`src/rtl/hoplite_arbiter.sv`:
```
// Hoplite 3D-torus router arbiter: routes ring flits (Z > Y > X > PE) onto
// the X/Y/Z outputs, flags PE starvation and keeps saturating statistics.
module hoplite_arbiter #(
    parameter int unsigned FLIT_SIZE    = 128,
    parameter int unsigned COORD_W      = 2,
    parameter int unsigned STARVE_LIMIT = 16,
    parameter int unsigned CNT_W        = 16
) (
    input  logic                 clk,
    input  logic                 rst_n,
    input  logic [COORD_W-1:0]   cur_x,
    input  logic [COORD_W-1:0]   cur_y,
    input  logic [COORD_W-1:0]   cur_z,
    input  logic                 x_in_valid,
    input  logic                 y_in_valid,
    input  logic                 z_in_valid,
    input  logic [FLIT_SIZE-1:0] x_input,
    input  logic [FLIT_SIZE-1:0] y_input,
    input  logic [FLIT_SIZE-1:0] z_input,
    input  logic                 pe_in_valid,
    input  logic [FLIT_SIZE-1:0] pe_input,
    output logic                 pe_in_ready,
    output logic [1:0]           x_sel,
    output logic [2:0]           y_sel,
    output logic [2:0]           z_sel,
    output logic                 x_input_eject_valid,
    output logic                 y_input_eject_valid,
    output logic                 z_input_eject_valid,
    output logic                 starve_out,
    input  logic                 stat_clr,
    output logic [CNT_W-1:0]     inject_cnt,
    output logic [CNT_W-1:0]     deflect_cnt,
    output logic [CNT_W-1:0]     eject_cnt
);

    localparam int unsigned BLK_W = (STARVE_LIMIT > 1) ? $clog2(STARVE_LIMIT) : 1;
    localparam logic [BLK_W-1:0] BLK_MAX = BLK_W'(STARVE_LIMIT - 1);
    localparam int unsigned SUM_W = CNT_W + 1;

    typedef enum logic [1:0] {IDLE, WAIT, STARVED} starve_state_e;

    logic [COORD_W-1:0] xd_x, xd_y, xd_z;
    logic [COORD_W-1:0] yd_y, yd_z;
    logic [COORD_W-1:0] zd_x, zd_y, zd_z;
    logic [COORD_W-1:0] pd_x, pd_y, pd_z;

    assign xd_x = x_input[COORD_W-1:0];
    assign xd_y = x_input[2*COORD_W-1:COORD_W];
    assign xd_z = x_input[3*COORD_W-1:2*COORD_W];
    assign yd_y = y_input[2*COORD_W-1:COORD_W];
    assign yd_z = y_input[3*COORD_W-1:2*COORD_W];
    assign zd_x = z_input[COORD_W-1:0];
    assign zd_y = z_input[2*COORD_W-1:COORD_W];
    assign zd_z = z_input[3*COORD_W-1:2*COORD_W];
    assign pd_x = pe_input[COORD_W-1:0];
    assign pd_y = pe_input[2*COORD_W-1:COORD_W];
    assign pd_z = pe_input[3*COORD_W-1:2*COORD_W];

    // Payload bits and the Y flit's X field play no part in routing.
    logic unused_payload;
    assign unused_payload = ^{x_input[FLIT_SIZE-1:3*COORD_W], y_input[FLIT_SIZE-1:3*COORD_W],
                              z_input[FLIT_SIZE-1:3*COORD_W], pe_input[FLIT_SIZE-1:3*COORD_W],
                              y_input[COORD_W-1:0]};

    logic       x_taken, y_taken, z_taken;
    logic       defl_x, defl_y;
    logic [1:0] pe_tgt;
    logic [1:0] n_defl;
    logic [1:0] n_eject;

    // Ring routing in priority order, then PE injection into what is left.
    always_comb begin
        x_sel               = 2'b00;
        y_sel               = 3'b000;
        z_sel               = 3'b000;
        x_input_eject_valid = 1'b0;
        y_input_eject_valid = 1'b0;
        z_input_eject_valid = 1'b0;
        x_taken             = 1'b0;
        y_taken             = 1'b0;
        z_taken             = 1'b0;
        defl_x              = 1'b0;
        defl_y              = 1'b0;
        pe_in_ready         = 1'b0;
        pe_tgt              = 2'd0;

        if (z_in_valid) begin
            if (zd_x == cur_x && zd_y == cur_y && zd_z == cur_z) begin
                z_input_eject_valid = 1'b1;
            end else begin
                z_sel   = 3'd3;
                z_taken = 1'b1;
            end
        end

        // A Y-ring flit has already finished its X leg.
        if (y_in_valid) begin
            if (yd_y != cur_y) begin
                y_sel   = 3'd2;
                y_taken = 1'b1;
            end else if (yd_z != cur_z) begin
                if (!z_taken) begin
                    z_sel   = 3'd2;
                    z_taken = 1'b1;
                end else begin
                    y_sel   = 3'd2;
                    y_taken = 1'b1;
                    defl_y  = 1'b1;
                end
            end else begin
                y_input_eject_valid = 1'b1;
            end
        end

        if (x_in_valid) begin
            if (xd_x != cur_x) begin
                x_sel   = 2'd1;
                x_taken = 1'b1;
            end else if (xd_y != cur_y) begin
                if (!y_taken) begin
                    y_sel   = 3'd1;
                    y_taken = 1'b1;
                end else begin
                    x_sel   = 2'd1;
                    x_taken = 1'b1;
                    defl_x  = 1'b1;
                end
            end else if (xd_z != cur_z) begin
                if (!z_taken) begin
                    z_sel   = 3'd1;
                    z_taken = 1'b1;
                end else begin
                    x_sel   = 2'd1;
                    x_taken = 1'b1;
                    defl_x  = 1'b1;
                end
            end else begin
                x_input_eject_valid = 1'b1;
            end
        end

        if (pd_x != cur_x)      pe_tgt = 2'd0;
        else if (pd_y != cur_y) pe_tgt = 2'd1;
        else if (pd_z != cur_z) pe_tgt = 2'd2;
        else                    pe_tgt = 2'd0;

        if (pe_in_valid) begin
            case (pe_tgt)
                2'd1: begin
                    if (!y_taken) begin
                        pe_in_ready = 1'b1;
                        y_sel       = 3'b100;
                    end
                end
                2'd2: begin
                    if (!z_taken) begin
                        pe_in_ready = 1'b1;
                        z_sel       = 3'b100;
                    end
                end
                default: begin
                    if (!x_taken) begin
                        pe_in_ready = 1'b1;
                        x_sel       = 2'b10;
                    end
                end
            endcase
        end
    end

    assign n_defl  = {1'b0, defl_x} + {1'b0, defl_y};
    assign n_eject = {1'b0, x_input_eject_valid} + {1'b0, y_input_eject_valid}
                   + {1'b0, z_input_eject_valid};

    starve_state_e    state;
    logic [BLK_W-1:0] blk_cnt;
    logic [BLK_W-1:0] blk_inc;
    logic             blocked;

    assign blocked = pe_in_valid & ~pe_in_ready;
    assign blk_inc = (blk_cnt == BLK_MAX) ? blk_cnt : blk_cnt + BLK_W'(1);

    // Starvation tracker; any unblocked cycle returns to IDLE.
    always_ff @(posedge clk or negedge rst_n) begin
        if (!rst_n) begin
            state      <= IDLE;
            blk_cnt    <= '0;
            starve_out <= 1'b0;
        end else begin
            case (state)
                IDLE: begin
                    blk_cnt    <= '0;
                    starve_out <= 1'b0;
                    if (blocked) state <= WAIT;
                end
                WAIT: begin
                    if (!blocked) begin
                        state   <= IDLE;
                        blk_cnt <= '0;
                    end else begin
                        blk_cnt <= blk_inc;
                        if (blk_inc == BLK_MAX) begin
                            state      <= STARVED;
                            starve_out <= 1'b1;
                        end
                    end
                end
                STARVED: begin
                    if (!blocked) begin
                        state      <= IDLE;
                        blk_cnt    <= '0;
                        starve_out <= 1'b0;
                    end
                end
                default: begin
                    state      <= IDLE;
                    blk_cnt    <= '0;
                    starve_out <= 1'b0;
                end
            endcase
        end
    end

    function automatic logic [CNT_W-1:0] sat_add(input logic [CNT_W-1:0] cnt, input logic [1:0] inc);
        logic [SUM_W-1:0] sum;
        sum = {1'b0, cnt} + SUM_W'(inc);
        return sum[CNT_W] ? {CNT_W{1'b1}} : sum[CNT_W-1:0];
    endfunction

    // Saturating statistics; clear wins over same-cycle increments.
    always_ff @(posedge clk or negedge rst_n) begin
        if (!rst_n) begin
            inject_cnt  <= '0;
            deflect_cnt <= '0;
            eject_cnt   <= '0;
        end else if (stat_clr) begin
            inject_cnt  <= '0;
            deflect_cnt <= '0;
            eject_cnt   <= '0;
        end else begin
            inject_cnt  <= sat_add(inject_cnt, {1'b0, pe_in_ready});
            deflect_cnt <= sat_add(deflect_cnt, n_defl);
            eject_cnt   <= sat_add(eject_cnt, n_eject);
        end
    end

endmodule

```
`config.mk`:
```
export PLATFORM = asap7
export DESIGN_NAME = hoplite_arbiter
export DESIGN_NICKNAME = d
export VERILOG_FILES = /design/src/rtl/hoplite_arbiter.sv
export SDC_FILE = /design/constraint.sdc
export NUM_CORES = 1
export LEC_CHECK = 0
export BUFFER_PORTS_ARGS = -buffer_cell BUFx2_ASAP7_75t_R
export CAP_MARGIN = 20
export CORE_AREA = 0.8 0.8 19.3 19.5
export CORNER = TC
export CTS_CLUSTER_DIAMETER = 10
export DETAILED_ROUTE_END_ITERATION = 7
export DIE_AREA = 0 0 20.1 20.3
export PLACE_DENSITY_LB_ADDON = 0.25
export SYNTH_ARGS = -nofsm -noshare
export SYNTH_HDL_FRONTEND = slang
export SYNTH_SLANG_ARGS = --single-unit
```
`constraint.sdc`:
```
# times in ps, capacitances in fF
create_clock -name clk -period 650 [get_ports clk]
set_clock_uncertainty 20 [all_clocks]
set_input_delay 97.5 -clock clk [delete_from_list [all_inputs] [get_ports clk]]
set_output_delay 97.5 -clock clk [all_outputs]
set_load 2 [all_outputs]
```
`asap7_excerpts/config.mk`:
```
# Excerpt of asap7/config.mk
# The design's config.mk overrides what is set with ?=.
export DONT_USE_CELLS          = *x1p*_ASAP7* *xp*_ASAP7*
export DONT_USE_CELLS          += SDF* ICG*
export PLACE_DENSITY ?= 0.60
export MIN_ROUTING_LAYER       ?= M2
export MIN_CLK_ROUTING_LAYER   ?= M4
export MAX_ROUTING_LAYER       ?= M7
```
`asap7_excerpts/tech.lef`:
```
# Excerpt of asap7/lef/asap7_tech_1x_201209.lef
LAYER M2
  TYPE ROUTING ;
  DIRECTION HORIZONTAL ;
  WIDTH 0.018 ;
  PITCH 0.045 0.036 ;
END M2
LAYER M3
  TYPE ROUTING ;
  DIRECTION VERTICAL ;
  PITCH 0.036 ;
  WIDTH 0.018 ;
END M3
LAYER M4
  TYPE ROUTING ;
  DIRECTION HORIZONTAL ;
  PITCH 0.048 ;
  WIDTH 0.024 ;
END M4
LAYER M5
  TYPE ROUTING ;
  DIRECTION VERTICAL ;
  PITCH 0.048 ;
  WIDTH 0.024 ;
END M5
LAYER M6
  TYPE ROUTING ;
  DIRECTION HORIZONTAL ;
  PITCH 0.064 ;
  WIDTH 0.032 ;
END M6
LAYER M7
  TYPE ROUTING ;
  DIRECTION VERTICAL ;
  PITCH 0.064 ;
  WIDTH 0.032 ;
  TYPE ROUTING ;
  DIRECTION VERTICAL ;
END M7
# Excerpt of asap7/lef/asap7sc7p5t_28_R_1x_220121a.lef
SITE asap7sc7p5t
  CLASS CORE ;
  SIZE 0.054 BY 0.270 ;
END asap7sc7p5t
```
`asap7_excerpts/setRC.tcl`:
```
# Excerpt of asap7/setRC.tcl
# Resistance in kohm and capacitance in fF, per um of wire. Final timing uses extracted values instead.
set_layer_rc -layer M2 -resistance 4.62311E-02 -capacitance 1.84542E-01
set_layer_rc -layer M3 -resistance 3.63251E-02 -capacitance 1.53955E-01
set_layer_rc -layer M4 -resistance 2.03083E-02 -capacitance 1.89434E-01
set_layer_rc -layer M5 -resistance 1.93005E-02 -capacitance 1.71593E-01
set_layer_rc -layer M6 -resistance 1.18619E-02 -capacitance 1.76146E-01
set_layer_rc -layer M7 -resistance 1.25311E-02 -capacitance 1.47030E-01
set_wire_rc -signal -resistance 3.23151E-02 -capacitance 1.73323E-01
set_wire_rc -clock -resistance 5.13971E-02 -capacitance 1.44549E-01
```
`asap7_excerpts/cells.lib`:
```
/* An excerpt, not the whole library; the values are those that the flow read. It holds, for a
   selection of cell families, the type with the most total area after synthesis of the first run.
   It also covers part of the worst setup path after synthesis of the first run. Some of that path's
   arcs have their delay table, in full. Where several tables fit an arc's edges, the slowest sets
   its delay; tables that set no delay on this path are left out. The other tables are samples, cut
   to their first index points. Units and nominal conditions, the same in each file, are given once.
   Everything else is left out. */
/* asap7/lib/NLDM/asap7sc7p5t_AO_RVT_TT_nldm_211120.lib.gz */
library (asap7sc7p5t_AO_RVT_TT_nldm_211120) {
  delay_model : table_lookup;
  capacitive_load_unit (1,ff);
  leakage_power_unit : "1pW";
  time_unit : "1ps";
  voltage_unit : "1V";
  input_threshold_pct_fall : 50;
  input_threshold_pct_rise : 50;
  nom_temperature : 25;
  nom_voltage : 0.7;
  output_threshold_pct_fall : 50;
  output_threshold_pct_rise : 50;
  slew_lower_threshold_pct_fall : 10;
  slew_lower_threshold_pct_rise : 10;
  slew_upper_threshold_pct_fall : 90;
  slew_upper_threshold_pct_rise : 90;
  operating_conditions (PVT_0P7V_25C) {
    process : 1;
    temperature : 25;
    voltage : 0.7;
  }
  cell (AOI21x1_ASAP7_75t_R) {
    area : 0.11664;
    leakage_power () {
      value : 126.959;
    }
    pin (Y) {
      direction : output;
      function : "(!A1 * !B) + (!A2 * !B)";
      max_capacitance : 23.04;
    }
    pin (A1) {
      direction : input;
      capacitance : 1.11252;
    }
    pin (A2) {
      direction : input;
      capacitance : 0.963289;
    }
    pin (B) {
      direction : input;
      capacitance : 1.13437;
    }
  }
}
/* asap7/lib/NLDM/asap7sc7p5t_INVBUF_RVT_TT_nldm_220122.lib.gz */
library (asap7sc7p5t_INVBUF_RVT_TT_nldm_211120) {
  lu_table_template (delay_template_7x7_x1) {
    variable_1 : input_net_transition;
    variable_2 : total_output_net_capacitance;
  }
  cell (BUFx2_ASAP7_75t_R) {
    area : 0.0729;
    pin (Y) {
      direction : output;
      function : "A";
      max_capacitance : 92.16;
      timing () {
        related_pin : "A";
        timing_sense : positive_unate;
        timing_type : combinational;
        cell_fall (delay_template_7x7_x1) {
          index_1 ("5, 10, 20, 40, 80, 160, 320");
          index_2 ("1.44, 2.88, 5.76, 11.52, 23.04, 46.08, 92.16");
          values ( \
            "18.469, 21.5177, 26.7805, 36.4587, 55.2937, 92.8053, 167.651", \
            "20.1543, 23.2247, 28.4881, 38.1668, 57.0363, 94.5265, 169.396", \
            "23.8343, 26.8191, 32.0155, 41.7962, 60.6564, 98.2173, 173.081", \
            "30.2713, 33.4216, 38.7057, 48.4234, 67.1997, 104.667, 179.54", \
            "39.1506, 42.5447, 48.1008, 57.9234, 76.8625, 114.324, 189.127", \
            "51.4428, 55.2048, 61.1634, 71.2342, 90.1515, 127.804, 202.553", \
            "67.8243, 72.1925, 78.8022, 89.4095, 108.375, 145.638, 220.33" \
          );
        }
      }
    }
    pin (A) {
      direction : input;
      capacitance : 0.534279;
    }
  }
  cell (INVx1_ASAP7_75t_R) {
    area : 0.04374;
    leakage_power () {
      value : 51.1588;
    }
    pin (Y) {
      direction : output;
      function : "!A";
      max_capacitance : 46.08;
    }
    pin (A) {
      direction : input;
      capacitance : 0.619928;
    }
  }
}
/* asap7/lib/NLDM/asap7sc7p5t_SEQ_RVT_TT_nldm_220123.lib */
library (asap7sc7p5t_SEQ_RVT_TT_nldm_220123) {
  power_lut_template (passive_power_template_7x1) {
    variable_1 : input_transition_time;
  }
  cell (DFFASRHQNx1_ASAP7_75t_R) {
    area : 0.37908;
    leakage_power () {
      value : 288.555;
    }
    pin (QN) {
      direction : output;
      function : "IQN";
      max_capacitance : 46.08;
    }
    pin (CLK) {
      direction : input;
      capacitance : 0.462899;
      internal_power () {
        when : "(!D * !RESETN * !SETN * !QN)";
        rise_power (passive_power_template_7x1) {
          index_1 ("5, 10");
          values ( \
            "0.267014, 0.264108" \
          );
        }
      }
    }
    pin (D) {
      direction : input;
      capacitance : 0.561679;
    }
    pin (RESETN) {
      direction : input;
      capacitance : 0.73979;
    }
    pin (SETN) {
      direction : input;
      capacitance : 1.07945;
    }
    ff (IQN,IQNN) {
      clear : "!SETN";
      clocked_on : "CLK";
      next_state : "!D";
      preset : "!RESETN";
    }
  }
}
/* asap7/lib/NLDM/asap7sc7p5t_SIMPLE_RVT_TT_nldm_211120.lib.gz */
library (asap7sc7p5t_SIMPLE_RVT_TT_nldm_211120) {
  lu_table_template (delay_template_7x7_x1) {
    variable_1 : input_net_transition;
    variable_2 : total_output_net_capacitance;
  }
  power_lut_template (power_template_7x7_x1) {
    variable_1 : input_transition_time;
    variable_2 : total_output_net_capacitance;
  }
  cell (FAx1_ASAP7_75t_R) {
    area : 0.20412;
    pin (CON) {
      direction : output;
      function : "(!A * !B) + (!A * !CI) + (!B * !CI)";
      max_capacitance : 46.08;
      timing () {
        related_pin : "CI";
        timing_sense : negative_unate;
        timing_type : combinational;
        when : "(!A * B)";
        cell_rise (delay_template_7x7_x1) {
          index_1 ("5, 10, 20, 40, 80, 160, 320");
          index_2 ("0.72, 1.44, 2.88, 5.76, 11.52, 23.04, 46.08");
          values ( \
            "18.5292, 24.3588, 35.7799, 58.4032, 103.493, 193.529, 373.62", \
            "20.0723, 25.8776, 37.3081, 60.1437, 105.255, 195.299, 375.353", \
            "23.0903, 28.9828, 40.3977, 63.193, 108.287, 198.24, 378.392", \
            "29.4827, 35.5839, 47.0042, 69.6555, 114.823, 204.723, 384.704", \
            "38.4409, 46.6601, 60.2238, 83.0802, 127.573, 217.715, 398.184", \
            "50.8361, 61.5532, 79.7082, 108.747, 155.583, 244.996, 424.536", \
            "67.4513, 81.5754, 105.874, 144.815, 205.82, 300.854, 479.231" \
          );
        }
      }
    }
    pin (SN) {
      direction : output;
      function : "(A * B * !CI) + (A * !B * CI) + (!A * B * CI) + (!A * !B * !CI)";
      max_capacitance : 46.08;
    }
    pin (A) {
      direction : input;
      capacitance : 1.82696;
    }
    pin (B) {
      direction : input;
      capacitance : 1.99671;
    }
    pin (CI) {
      direction : input;
      capacitance : 1.49446;
    }
  }
  cell (OR5x1_ASAP7_75t_R) {
    area : 0.11664;
    pin (Y) {
      direction : output;
      function : "(A) + (B) + (C) + (D) + (E)";
      max_capacitance : 46.08;
      timing () {
        related_pin : "C";
        timing_sense : positive_unate;
        timing_type : combinational;
        cell_fall (delay_template_7x7_x1) {
          index_1 ("5, 10, 20, 40, 80, 160, 320");
          index_2 ("0.72, 1.44, 2.88, 5.76, 11.52, 23.04, 46.08");
          values ( \
            "43.0348, 47.5751, 54.8242, 66.6973, 87.219, 125.387, 200.241", \
            "44.1317, 48.6544, 55.9246, 67.7961, 88.3239, 126.508, 201.35", \
            "46.1618, 50.6988, 57.9767, 69.8347, 90.3825, 128.526, 203.373", \
            "50.0224, 54.5835, 61.8386, 73.7033, 94.2386, 132.428, 207.255", \
            "56.4011, 61.1034, 68.5777, 80.5696, 101.269, 139.418, 214.275", \
            "65.8652, 70.776, 78.4537, 90.8087, 111.851, 150.493, 225.353", \
            "80.3674, 85.7189, 93.9004, 106.673, 128.13, 166.921, 242.318" \
          );
        }
      }
    }
    pin (A) {
      direction : input;
      capacitance : 0.516661;
    }
    pin (B) {
      direction : input;
      capacitance : 0.469667;
    }
    pin (C) {
      direction : input;
      capacitance : 0.468006;
    }
    pin (D) {
      direction : input;
      capacitance : 0.468636;
    }
    pin (E) {
      direction : input;
      capacitance : 0.505944;
    }
  }
  cell (XNOR2x2_ASAP7_75t_R) {
    area : 0.16038;
    leakage_power () {
      value : 236.537;
    }
    pin (Y) {
      direction : output;
      function : "(A * B) + (!A * !B)";
      max_capacitance : 92.16;
      internal_power () {
        related_pin : "B";
        when : "!A";
        rise_power (power_template_7x7_x1) {
          index_1 ("5, 10, 20");
          index_2 ("1.44, 2.88");
          values ( \
            "0.489691, 0.497529", \
            "0.485732, 0.493245", \
            "0.479902, 0.487415" \
          );
        }
      }
    }
    pin (A) {
      direction : input;
      capacitance : 0.972655;
    }
    pin (B) {
      direction : input;
      capacitance : 0.940348;
    }
  }
}
```
# Word level (Yosys, flattened, before mapping)

Index checks and enable logic that the tools add are counted.

Bits in registers: 55
Input port bits: 525
Output and inout bits: 61
Word-level logic and storage cells: 139

Add/subtract/negate cells: 7
Eq/ne operators: 22
Multiplexer cells: 96
Bitwise logic cells: 2
Reductions and logical operators: 6

Operators with widths:

| cell                  | count |
|---|---|
| $mux W16              | 6 |
| $mux W3               | 20 |
| $mux W1               | 45 |
| $mux W2               | 18 |
| $add A16 B2 Y17       | 2 |
| $add A16 B1 Y17       | 1 |
| $ne A2 B2 Y1          | 8 |
| $mux W4               | 3 |
| $eq A4 B4 Y1 const B  | 2 |
| $ne A2 B2 Y1 const B  | 4 |
| $pmux W4 S2           | 1 |
| $eq A2 B2 Y1          | 3 |
| $pmux W2 S3           | 1 |
| $reduce_and A3 Y1     | 2 |
| $add A1 B1 Y2         | 2 |
| $add A4 B1 Y4 const B | 1 |
| $eq A2 B1 Y1 const B  | 2 |
| $eq A2 B2 Y1 const B  | 2 |
| $pmux W1 S2           | 2 |
| $ne A3 B3 Y1 const B  | 1 |
| $add A2 B1 Y2         | 1 |
| $logic_and A1 B1 Y1   | 2 |
| $logic_not A2 Y1      | 1 |
| $reduce_or A2 Y1      | 1 |
| other kinds (2)       | 2 |

# Logic depth before layout (Yosys ltp)

Gate-level depths: netlist of the first run.

Word-level depth: 20
Depth in mapped cells: 15

# Worst setup path after synthesis of the first run

No wires, ideal clock.

Path kind: input port to flip-flop
Start point: input cur_y[0]
End point: register eject_cnt[1]
Library setup time: 28.6 ps
Arrival: 595.6 ps
Data required time: 601.4 ps
Slack: 5.8 ps
Stages: 14
Path through: XNOR2x2 NAND2x1 OR5x1 BUFx2 FAx1 NAND2x1 FAx1 INVx1 OR4x1 OR5x1 OR4x1 OR3x1 BUFx2 AOI21x1

Word-level cells in the longest chain between the ends: 9
Elaborated cells between the ends (all ways): 17
Classes of those cells: add/sub (3); eq/ne (3); mux (9); reduce/logical (2)

RTL lines:

| element                                        | line    | RTL |
|---|---|---|
| start, declared                                | 12      | `input logic [COORD_W-1:0] cur_y,` |
| $ne A2 B2 Y1 or $eq A2 B2 Y1 (tied branches)   | 119, 88 |  |
| $mux W1 or $logic_and A1 B1 Y1 (tied branches) | 119, 88 |  |
| $mux W1 or $logic_and A1 B1 Y1 (tied branches) | 116, 88 |  |
| $mux W1 (on tied branches)                     | 115, 88 |  |
| $add A1 B1 Y2 or $mux W1 (tied branches)       | 172, 87 |  |
| $add A2 B1 Y2 *                                | 173     | `+ {1'b0, z_input_eject_valid};` |
| $add A16 B2 Y17 *                              | 226     | `sum = {1'b0, cnt} + SUM_W'(inc);` |
| $mux W16 *                                     | 227     | `return sum[CNT_W] ? {CNT_W{1'b1}} : sum[CNT_W-1:0];` |
| $mux W16 *                                     | 236     | `end else if (stat_clr) begin` |
| end signal, assigned                           | 243     | `eject_cnt <= sat_add(eject_cnt, n_eject);` |
| end, declared                                  | 33      | `output logic [CNT_W-1:0] eject_cnt` |

Mark *: on every way between the ends. The rest lies on a longest branch, timed or not.
A chain may end at the register's enable or synchronous reset.

# Worst setup path in the final report of the first run

Start point: input cur_z[1]
End point: register deflect_cnt[0]

Word-level cells in the longest chain between the ends: 16
Elaborated cells between the ends (all ways): 25
Classes of those cells: add/sub (2); eq/ne (3); mux (19); reduce/logical (1)

RTL lines:

| element                    | line     | RTL |
|---|---|---|
| start, declared            | 13       | `input logic [COORD_W-1:0] cur_z,` |
| $eq A2 B2 Y1               | 88       | `if (zd_x == cur_x && zd_y == cur_y && zd_z == cur_z) begin` |
| $logic_and A1 B1 Y1        | 88       |  |
| $mux W1                    | 88       |  |
| $mux W1                    | 87       | `if (z_in_valid) begin` |
| $mux W1 (on tied branches) | 101, 102 |  |
| $mux W1 (on tied branches) | 98, 101  |  |
| $mux W1 (on tied branches) | 97, 98   |  |
| $mux W1 (on tied branches) | 129, 97  |  |
| $mux W1 (on tied branches) | 128, 120 |  |
| $mux W1                    | 119      | `end else if (xd_y != cur_y) begin` |
| $mux W1                    | 116      | `if (xd_x != cur_x) begin` |
| $mux W1                    | 115      | `if (x_in_valid) begin` |
| $add A1 B1 Y2 *            | 171      | `assign n_defl = {1'b0, defl_x} + {1'b0, defl_y};` |
| $add A16 B2 Y17 *          | 226      |  |
| $mux W16 *                 | 227      |  |
| $mux W16 *                 | 236      |  |
| end signal, assigned       | 242      | `deflect_cnt <= sat_add(deflect_cnt, n_defl);` |
| end, declared              | 32       | `output logic [CNT_W-1:0] deflect_cnt,` |

Marked as above.

# Use of the excerpt's cells after synthesis of the first run

Cells by type:

| library cell                  | count | area (um^2) |
|---|---|---|
| DFFASRHQNx1                   | 55    | 20.849 |
| XNOR2x2                       | 32    | 5.132 |
| AOI21x1                       | 33    | 3.849 |
| INVx1                         | 72    | 3.149 |
| FAx1                          | 3     | 0.612 |
| BUFx2                         | 8     | 0.583 |
| OR5x1                         | 4     | 0.467 |
| types not in the excerpt (33) | 193   | 20.689 |
| all cells                     | 400   | 55.331 |

# Cell delays on the worst setup path before layout of the first run

No wires, ideal clock.

Path kind: input port to flip-flop
Arrival at the input port: 97.5 ps

Arcs:

| library cell | pins      | edge in and out | slew at the input (ps) | fanout | load (fF) | cell delay (ps) |
|---|---|---|---|---|---|---|
| XNOR2x2      | A -> Y    | fall -> rise    | 0.0                    | 4      | 2.38      | 29.8 |
| NAND2x1      | A -> Y    | rise -> fall    | 16.5                   | 4      | 2.42      | 15.3 |
| OR5x1        | C -> Y    | fall -> fall    | 19.8                   | 1      | 0.53      | 44.9 |
| BUFx2        | A -> Y    | fall -> fall    | 14.8                   | 2      | 2.45      | 24.0 |
| FAx1         | A -> SN   | fall -> rise    | 13.0                   | 2      | 1.96      | 59.2 |
| NAND2x1      | A -> Y    | rise -> fall    | 67.5                   | 1      | 1.49      | 19.4 |
| FAx1         | CI -> CON | fall -> rise    | 20.3                   | 3      | 2.02      | 33.6 |
| INVx1        | A -> Y    | rise -> fall    | 56.7                   | 2      | 1.18      | 18.4 |
| OR4x1        | A -> Y    | fall -> fall    | 20.6                   | 4      | 2.85      | 45.5 |
| OR5x1        | E -> Y    | fall -> fall    | 28.6                   | 4      | 2.91      | 61.7 |
| OR4x1        | D -> Y    | fall -> fall    | 31.8                   | 3      | 1.64      | 46.6 |
| OR3x1        | B -> Y    | fall -> fall    | 20.8                   | 3      | 2.76      | 40.2 |
| BUFx2        | A -> Y    | fall -> fall    | 25.6                   | 10     | 10.83     | 42.5 |
| AOI21x1      | A2 -> Y   | fall -> rise    | 40.3                   | 1      | 0.56      | 16.8 |

Arrival: 595.6 ps
Data required time: 601.4 ps
Slack: 5.8 ps

==> results of run 1 <==
## layer usage
layer | track usage | wire length (microns)
M7 | 0 | 0
M6 | 0 | 0
M5 | 0.0135 | 41
M4 | 0.0153 | 98
M3 | 0.0777 | 626
M2 | 0.0909 | 556
## registers in the layout, indices dropped and copies added, names as in the netlist
signal / flops
starve_out: 1
deflect_cnt: 16
inject_cnt: 16
eject_cnt: 16
blk_cnt: 4
state: 2
## area by class of cell
type | instances | area share
flip-flops and latches | 55 | 0.298
tie cells | 55 | 0.0344
inverters | 72 | 0.0450
repair buffers | 115 | 0.126
clock buffers | 7 | 0.0127
well taps | 138 | 0.0575
multi-input cells | 259 | 0.427
## where the power goes
part           switching (mW)  leakage, nW  internal, mW  total, mW
logic                  0.0242         44.9        0.0197     0.0439
registers             0.00174         7.79        0.0570     0.0588
clock network          0.0330         1.14        0.0257     0.0587
total                  0.0589         53.8         0.102      0.161
## final timing paths
kind | start | to | slack (ps)
setup / recovery | cur_z[1] | deflect_cnt[0]$_DFF_PN0_ | 72
hold / removal | stat_clr | inject_cnt[1]$_DFF_PN0_ | 41
setup reg to reg | eject_cnt[0]$_DFF_PN0_ | eject_cnt[14]$_DFF_PN0_ | 167
hold reg to reg | deflect_cnt[15]$_DFF_PN0_ | deflect_cnt[15]$_DFF_PN0_ | 42
max in group asynchronous | rst_n | inject_cnt[10]$_DFF_PN0_ | 505
min in group asynchronous | rst_n | eject_cnt[8]$_DFF_PN0_ | 54
## cells in the mapped netlist (2+ instances only)
library cell	n
FAx1	3
BUFx6f	3
AND4x1	2
NAND3x1	2
NOR2x1	14
INVx1	72
NAND2x1	23
OR3x1	23
AO31x2	3
AO32x1	7
OA21x2	13
XNOR2x2	32
AND3x1	13
AND2x2	13
OAI21x1	9
OA211x2	10
OR4x1	4
AOI221x1	3
BUFx2	8
XNOR2x1	3
AOI21x1	33
OR2x2	8
AO21x1	19
AOI211x1	3
DFFASRHQNx1	55
OR5x1	4
XOR2x2	5
## worst max-delay path: cells and delay by family
kind                     cells  cell delay, ps
AO/OA/AOI/OAI                2              44
XOR/XNOR                     1              29
adder cells (fa/ha/maj)      1              40
buffers and inverters        2              49
AND/OR/NAND/NOR             10             330
## metrics by stage
step	hold WS (ps)	cell area, sq um	total power [mW]
after detailed placement	42.5	69.1	0.105
after floorplan	39.6	57.7	0.0908
after CTS	37.6	70.0	0.166
after global placement	41.9	69.1	0.105
final	41.1	70.0	0.161
after global routing	37.2	70.0	0.170
## cell families (layout without fill, tap and decap cells)
| logic type | Yosys count | count (layout) | synth area share |
|---|---|---|---|
| adder cells (fa/ha/maj) | 3 | 3 | 0.0111 |
| other | 1 | 55 | 0.000791 |
| AND/OR/NAND/NOR | 110 | 110 | 0.183 |
| XOR/XNOR | 41 | 41 | 0.120 |
| flip-flops | 55 | 55 | 0.377 |
| AO/OA/AOI/OAI | 105 | 105 | 0.227 |
| buffers and inverters | 85 | 194 | 0.0817 |
## cell usage in the layout (no fill, tap or decap), types with 7 or more instances in the layout
master        n
OA21x2       13
DFFASRHQNx1  55
INVx1        72
AO32x1        7
AND2x2       13
OR2x2         8
NAND2x1      23
NOR2x1       14
OA211x2      10
AOI21x1      33
BUFx2        95
AO21x1       19
TIEHIx1      55
XNOR2x2      32
BUFx3        18
OAI21x1       9
OR3x1        23
AND3x1       13
==> flow_metrics.tcl, run 1 <==
set metrics [dict create \
    status "finished, final reports clean" \
    worstPathArrival_ps 599 \
    final_net_count 1091 \
    synthArstFlopShare 1.00 \
    hpwl_microns 1010 \
    drt_iter0_markers 53 \
    cts_max_level 2 \
    finalWorstSetupSlack_ps 71.6 \
    endpoint_kind "register" \
    die_area_sq_um 408 \
    vias 4122 \
    regArea_sq_um 20.8 \
    die_y_microns 20.3 \
    start_util 0.161 \
    finalHoldViolCount 0 \
    post_synth_num_cell_types 40 \
    track_usage 0.0404 \
    setup_viol 0 \
    crit_type "in -> reg" \
    cp_slowest_cell "OR5x1" \
    synth_area_sq_um 55.3 \
    diodes 0 \
    grt_pass1_wl_microns 2090 \
    leakagePower_nw 53.8 \
    cts_tree "done" \
    rows 69 \
    fillCellCount 1579 \
    cts_resized 0 \
    crit_required_ps 670 \
    syn2layout_area_growth_pct 26.6 \
    antenna_left 0 \
    layout-drive-gt1-share 0.377 \
    vias_per_cell 5.88 \
    crit_top_cell "OR3x1" \
    drcViolationCount 0 \
    holdPathStages 2 \
    routed_wirelength_microns 1320 \
    clk_pin_slew_ps 29 \
    critPathLaunchType "input port" \
    gp_congestion 0.524 \
    netlist_instances 400 \
    dpl_worst_slack_ps 3.31 \
    core_sq_um 344 \
    finalCritPeriodShare 0.890 \
    cts.sinks 55 \
    setup_tns_ps 0 \
    critical_path.max_stage_delay_ps 58 \
    netlist_top_cells_area "DFFASRHQNx1, XNOR2x2, AOI21x1, INVx1, NAND2x1" \
    crit_fanout 12 \
    r2r_cells 11 \
    ys_seq_elements 55 \
    peakVddDrop_mv 0.999 \
    hold_buffers 0 \
    final_core_util 0.204 \
    maxSlewHeadroom 0.390 \
    drtPass1Iterations 3 \
    yosysWarningCount 1 \
    crit_chain "BUFx2 -> XNOR2x1 -> AND2x2 -> OR3x1 -> NAND2x1 -> AO32x1 -> AND2x2 -> FAx1 -> OR5x1 -> OR3x1 -> OR2x2 -> OR3x1 -> OR3x1 -> OR3x2 -> BUFx6f -> AOI21x1" \
    io_pins 586 \
    grt-ovfl-total 0 \
    grt_pass1_vias 4011 \
    drv_slew 0 \
    ys_seq_area_frac 0.377 \
    hold_class "in -> reg" \
    syn_avg_cell_area_sq_um 0.138 \
    rsz0062_at_grt "no" \
    grt_start_max_net_pins 56 \
    clock_latency_ps 62 \
    portBuffers 95 \
    die_x_microns 20.1 \
    max-cap-violations 0 \
    wl_per_cell_microns 1.89 \
    root_buffer "BUFx4" \
    synth-main-ff-cell "DFFASRHQNx1" \
    clock_path_buffers 2 \
    placedCellCount 694 \
    synthDominantCellAreaShare 0.377 \
    numCtsBuffers 5 \
    p_per_area_nw_per_um2 2300 \
    yosys.area.top_type "DFFASRHQNx1" \
    cts_setup_buffers 0 \
    multi_input_area_sq_um 29.9 \
    max_clock_freq_ghz 1.73 \
    worstMarginPinSlew_ps 195 \
    final_cells 701 \
    finalCriticalPeriod_ps 578 \
]
Note: power is estimated with default switching activity, not from simulation.
==> run 2: changes to the inputs <==
--- a/config.mk
+++ b/config.mk
@@ -7,11 +7,11 @@
 export LEC_CHECK = 0
 export BUFFER_PORTS_ARGS = -buffer_cell BUFx2_ASAP7_75t_R
 export CAP_MARGIN = 20
-export CORE_AREA = 0.8 0.8 19.3 19.5
+export CORE_AREA = 0.8 0.8 19.4 19.6
 export CORNER = TC
 export CTS_CLUSTER_DIAMETER = 10
 export DETAILED_ROUTE_END_ITERATION = 7
-export DIE_AREA = 0 0 20.1 20.3
+export DIE_AREA = 0 0 20.2 20.4
 export PLACE_DENSITY_LB_ADDON = 0.25
 export SYNTH_ARGS = -nofsm -noshare
 export SYNTH_HDL_FRONTEND = slang
==> flow_metrics.tcl, run 2 (same netlist as run 1, synthesis figures left out) <==
set metrics [dict create \
    max-cap-violations 0 \
    hold_class "reg -> reg" \
    clk_pin_slew_ps 30 \
    core_sq_um 346 \
    io_pins 586 \
    status "finished, final reports clean" \
    cts_tree "done" \
    vias 4063 \
    crit_required_ps 673 \
    hold_slack_ps 41.5 \
    final_net_count 1093 \
    leakagePower_nw 54.2 \
    crit_fanout 12 \
    hold_buffers 0 \
    finalCriticalPeriod_ps 574 \
    hpwl_microns 1010 \
    track_usage 0.0403 \
    p_seq_frac 0.363 \
    rows 69 \
    reg_top3 "deflect_cnt x16, eject_cnt x16, inject_cnt x16" \
    drv_slew 0 \
    crit_type "in -> reg" \
    finalCritPeriodShare 0.884 \
    grt-ovfl-total 0 \
    diodes 0 \
    dpl_cell_area_sq_um 69.3 \
    die_x_microns 20.2 \
    setup_viol 0 \
    portBuffers 95 \
    worstMarginPinSlew_ps 186 \
    final_cell_mix "BUFx2, INVx1, DFFASRHQNx1, TIEHIx1, AOI21x1" \
    die_y_microns 20.4 \
    wl_per_cell_microns 1.90 \
    intPower_mw 0.102 \
    rsz0062_at_grt "no" \
    grt_pass1_vias 4023 \
    power_mw 0.162 \
    switching_share 0.372 \
    fillCellCount 1538 \
    die_area_sq_um 412 \
    maxSlewHeadroom 0.419 \
    cts.sinks 55 \
    grt_start_max_net_pins 56 \
    drt_iter0_markers 98 \
    vias_per_cell 5.77 \
    cts_max_level 2 \
    final_common_cell "BUFx2" \
    worstPathArrival_ps 597 \
    endpoint_kind "register" \
    clock_latency_ps 62 \
    setup_tns_ps 0 \
    syn2layout_area_growth_pct 27.0 \
    routed_wirelength_microns 1340 \
    numCtsBuffers 5 \
    layout-drive-gt1-share 0.380 \
    clock_power_share 0.367 \
    max_clock_freq_ghz 1.74 \
    gp_congestion 0.513 \
    drtPass1Iterations 3 \
    cts_resized 0 \
    clock_path_buffers 2 \
    p_per_area_nw_per_um2 2300 \
    final_cells 704 \
    switching_power_mw 0.0602 \
    antenna_left 0 \
    peakVddDrop_mv 1.04 \
    finalWorstSetupSlack_ps 75.6 \
    critPathLaunchType "input port" \
    placedCellCount 696 \
    start_util 0.160 \
    grt_pass1_wl_microns 2090 \
    finalHoldViolCount 0 \
    dpl_worst_slack_ps 1.04 \
    drcViolationCount 0 \
    final_core_util 0.203 \
    combPwrFrac 0.270 \
    final_area_sq_um 70.3 \
    root_buffer "BUFx4" \
    cts_setup_buffers 0 \
]
[run 2: changes by cell type in the layout (fill, tap and decap cells not counted)]
| cell | previous run | this run |
|---|---|---|
| BUFx3 | 18 | 20 |
| BUFx10 | 1 | 0 |
| BUFx8 | 1 | 2 |
| INVx4 | 0 | 1 |
[run 2: final timing paths]
path                                                   to  cells past startpoint  slack (ps)                       from
worst max-delay path             deflect_cnt[4]$_DFF_PN0_                     16          76                   cur_y[1]
worst min-delay path            deflect_cnt[15]$_DFF_PN0_                      1          42  deflect_cnt[15]$_DFF_PN0_
worst max register to register    eject_cnt[14]$_DFF_PN0_                     11         172     eject_cnt[0]$_DFF_PN0_
worst min register to register  deflect_cnt[15]$_DFF_PN0_                      1          42  deflect_cnt[15]$_DFF_PN0_
max in group asynchronous          eject_cnt[2]$_DFF_PN0_                      2         512                      rst_n
min in group asynchronous         inject_cnt[7]$_DFF_PN0_                      2          56                      rst_n
[run 2: worst max-delay path, cell delays in order]
cell and delay, ps:
BUFx2 24, XNOR2x2 34, NAND2x1 11, OR3x1 35, NAND2x1 16, AO32x1 29
AND2x2 27, FAx1 39, OR5x1 58, OR3x1 35, OR2x2 26, OR3x1 34
OR3x1 42, OR3x2 40, BUFx6f 26, AOI21x1 14
[run 2: power groups by stage]
stage | combinational [mW] | clock, mW | sequential, mW
floorplan | 0.0303 | 0 | 0.0606
global placement | 0.0445 | 0 | 0.0608
detailed placement | 0.0445 | 0 | 0.0608
CTS | 0.0445 | 0.0631 | 0.0587
global route | 0.0467 | 0.0657 | 0.0589
finish | 0.0437 | 0.0594 | 0.0588
[run 2: area by class of cell]
class,count,area (sq um),area share
Multi-Input combinational cell,259,29.9,0.426
Sequential cell,55,20.8,0.297
Timing Repair Buffer,117,8.97,0.128
Tap cell,138,4.02,0.0573
Inverter,72,3.15,0.0448
Tie cell,55,2.41,0.0342
Clock buffer,7,0.860,0.0122
Clock inverter,1,0.0875,0.00125
[run 2: per-layer routing]
metal | share of wire | GRT usage | wire [microns]
M4 | 0.070 | 0.0169 | 94
M6 | 0 | 0 | 0
M2 | 0.43 | 0.0885 | 572
M3 | 0.47 | 0.0783 | 628
M7 | 0 | 0 | 0
M5 | 0.032 | 0.0136 | 43
==> run 3: changes to the inputs <==
--- a/config.mk
+++ b/config.mk
@@ -7,11 +7,11 @@
 export LEC_CHECK = 0
 export BUFFER_PORTS_ARGS = -buffer_cell BUFx2_ASAP7_75t_R
 export CAP_MARGIN = 20
-export CORE_AREA = 0.8 0.8 19.4 19.6
+export CORE_AREA = 1 1 19.1 19.3
 export CORNER = TC
 export CTS_CLUSTER_DIAMETER = 10
 export DETAILED_ROUTE_END_ITERATION = 7
-export DIE_AREA = 0 0 20.2 20.4
+export DIE_AREA = 0 0 20.1 20.3
 export PLACE_DENSITY_LB_ADDON = 0.25
 export SYNTH_ARGS = -nofsm -noshare
 export SYNTH_HDL_FRONTEND = slang
==> flow_metrics.tcl, run 3 (same netlist as run 1, synthesis figures left out) <==
set metrics [dict create \
    status "finished, final reports clean" \
    final_common_cell "BUFx2" \
    critical_path.max_stage_delay_ps 58 \
    maxSlewHeadroom 0.431 \
    syn2layout_area_growth_pct 26.8 \
    max-cap-violations 0 \
    reg_top3 "deflect_cnt x16, eject_cnt x16, inject_cnt x16" \
    grt_pass1_vias 3980 \
    crit_top_cell "OR3x1" \
    cts_setup_buffers 0 \
    root_buffer "BUFx4" \
    worstMarginPinSlew_ps 182 \
    drv_slew 0 \
    routed_wirelength_microns 1300 \
    leakagePower_nw 54.0 \
    critPathLaunchType "input port" \
    setup_viol 0 \
    io_pins 586 \
    layout-drive-gt1-share 0.380 \
    hold_class "reg -> reg" \
    portBuffers 95 \
    final_cell_mix "BUFx2, INVx1, DFFASRHQNx1, TIEHIx1, AOI21x1" \
    p_per_area_nw_per_um2 2320 \
    finalHoldViolCount 0 \
    finalCritPeriodShare 0.896 \
    worstPathArrival_ps 604 \
    diodes 0 \
    regArea_sq_um 20.8 \
    cts_tree "done" \
    clk_pin_slew_ps 30 \
    rr_startpoint "eject_cnt[0]$_DFF_PN0_" \
    hpwl_microns 999 \
    use_m3 0.0758 \
    die_x_microns 20.1 \
    use_m4 0.0194 \
    rows 67 \
    grt.busiest_layer "M2" \
    clock_latency_ps 62 \
    die_y_microns 20.3 \
    drt_iter0_markers 71 \
    multi_input_area_sq_um 29.9 \
    use_m2 0.0860 \
    finalCriticalPeriod_ps 582 \
    rrSetupSlack_ps 181 \
    crit_type "in -> reg" \
    r2r_cells 11 \
    vias_per_cell 5.86 \
    wl_per_cell_microns 1.86 \
    numCtsBuffers 5 \
    grt_start_max_net_pins 56 \
    power_mw 0.163 \
    core_sq_um 326 \
    grt_pass1_wl_microns 2070 \
    track_usage 0.0400 \
    crit_fanout 12 \
    rsz0062_at_grt "no" \
    start_util 0.170 \
    fillCellCount 1477 \
    cts.sinks 55 \
    clock_path_buffers 2 \
    antenna_left 0 \
    hold_slack_ps 40.2 \
    holdPathStages 1 \
    path_buf_inv 2 \
    setup_tns_ps 0 \
    hold_buffers 0 \
    crit_chain "BUFx2 -> XNOR2x1 -> AND2x2 -> OR3x1 -> NAND2x1 -> AO32x1 -> AND2x2 -> FAx1 -> OR5x1 -> OR3x1 -> OR2x2 -> OR3x1 -> OR3x1 -> OR3x2 -> BUFx6f -> AOI21x1" \
    hold_end "deflect_cnt[15]$_DFF_PN0_" \
    final_net_count 1093 \
    endpoint_kind "register" \
    critPathTopFamily "simple AND/OR/NAND/NOR gates" \
    max_clock_freq_ghz 1.72 \
    peakVddDrop_mv 0.726 \
    grt-ovfl-total 0 \
    drcViolationCount 0 \
    die_area_sq_um 408 \
    crit_required_ps 671 \
    gp_congestion 0.514 \
    cp_slowest_cell "OR5x1" \
    drtPass1Iterations 3 \
    vias 4103 \
    cts_resized 0 \
    timing.rr.end "eject_cnt[14]$_DFF_PN0_" \
    hp-start "deflect_cnt[15]$_DFF_PN0_" \
    cts_max_level 2 \
]
-- run 3: power breakdown --
group / total (mW) / internal, mW / switching, mW
Sequential: 0.0587 / 0.0570 / 0.00172
Combinational: 0.0438 / 0.0197 / 0.0240
Clock: 0.0602 / 0.0263 / 0.0339
Total: 0.163 / 0.103 / 0.0597
-- run 3: worst max path at each step --
stage,from,to,depth (start not counted)
finish,cur_z[1],deflect_cnt[0]$_DFF_PN0_,16
global route,cur_z[1],deflect_cnt[0]$_DFF_PN0_,16
CTS,cur_z[1],deflect_cnt[0]$_DFF_PN0_,16
detailed placement,cur_z[1],deflect_cnt[4]$_DFF_PN0_,16
global placement,cur_z[1],deflect_cnt[6]$_DFF_PN0_,16
floorplan,cur_y[0],eject_cnt[1]$_DFF_PN0_,14
-- run 3: layer usage --
metal  share of wire  routed length [microns]
M2              0.40                      524
M3              0.47                      609
M4             0.090                      117
M5             0.039                       51
M6                 0                        0
M7                 0                        0
-- run 3: worst register-to-register path, delay by kind of cell, from the launching register on --
family                   cells  stage delay, ps
adder cells (fa/ha/maj)      2              94
flip-flops                   1              74
AND/OR/NAND/NOR              6             213
AO/OA/AOI/OAI                1              20
buffers and inverters        2              32
-- run 3: stage by stage --
| stage | worst slack, ps | instance area, sq um | instances | util |
|---|---|---|---|---|
| global route | 56.8 | 70.2 | 700 | 0.215 |
| floorplan | 5.78 | 57.7 | 454 | - |
| finish | 67.9 | 70.2 | 700 | 0.215 |
| detailed placement | 3.60 | 69.2 | 692 | 0.212 |
| global placement | 2.82 | 69.2 | 692 | 0.212 |
| CTS | 74.5 | 70.2 | 700 | 0.215 |
-- run 3: layout make-up --
class                      instances  share of cell area
tie                               55              0.0343
clock inverter                     1             0.00104
timing repair buffer             117               0.128
sequential                        55               0.297
clock buffer                       7              0.0127
inverter                          72              0.0449
multi-input combinational        259               0.426
tap                              134              0.0557
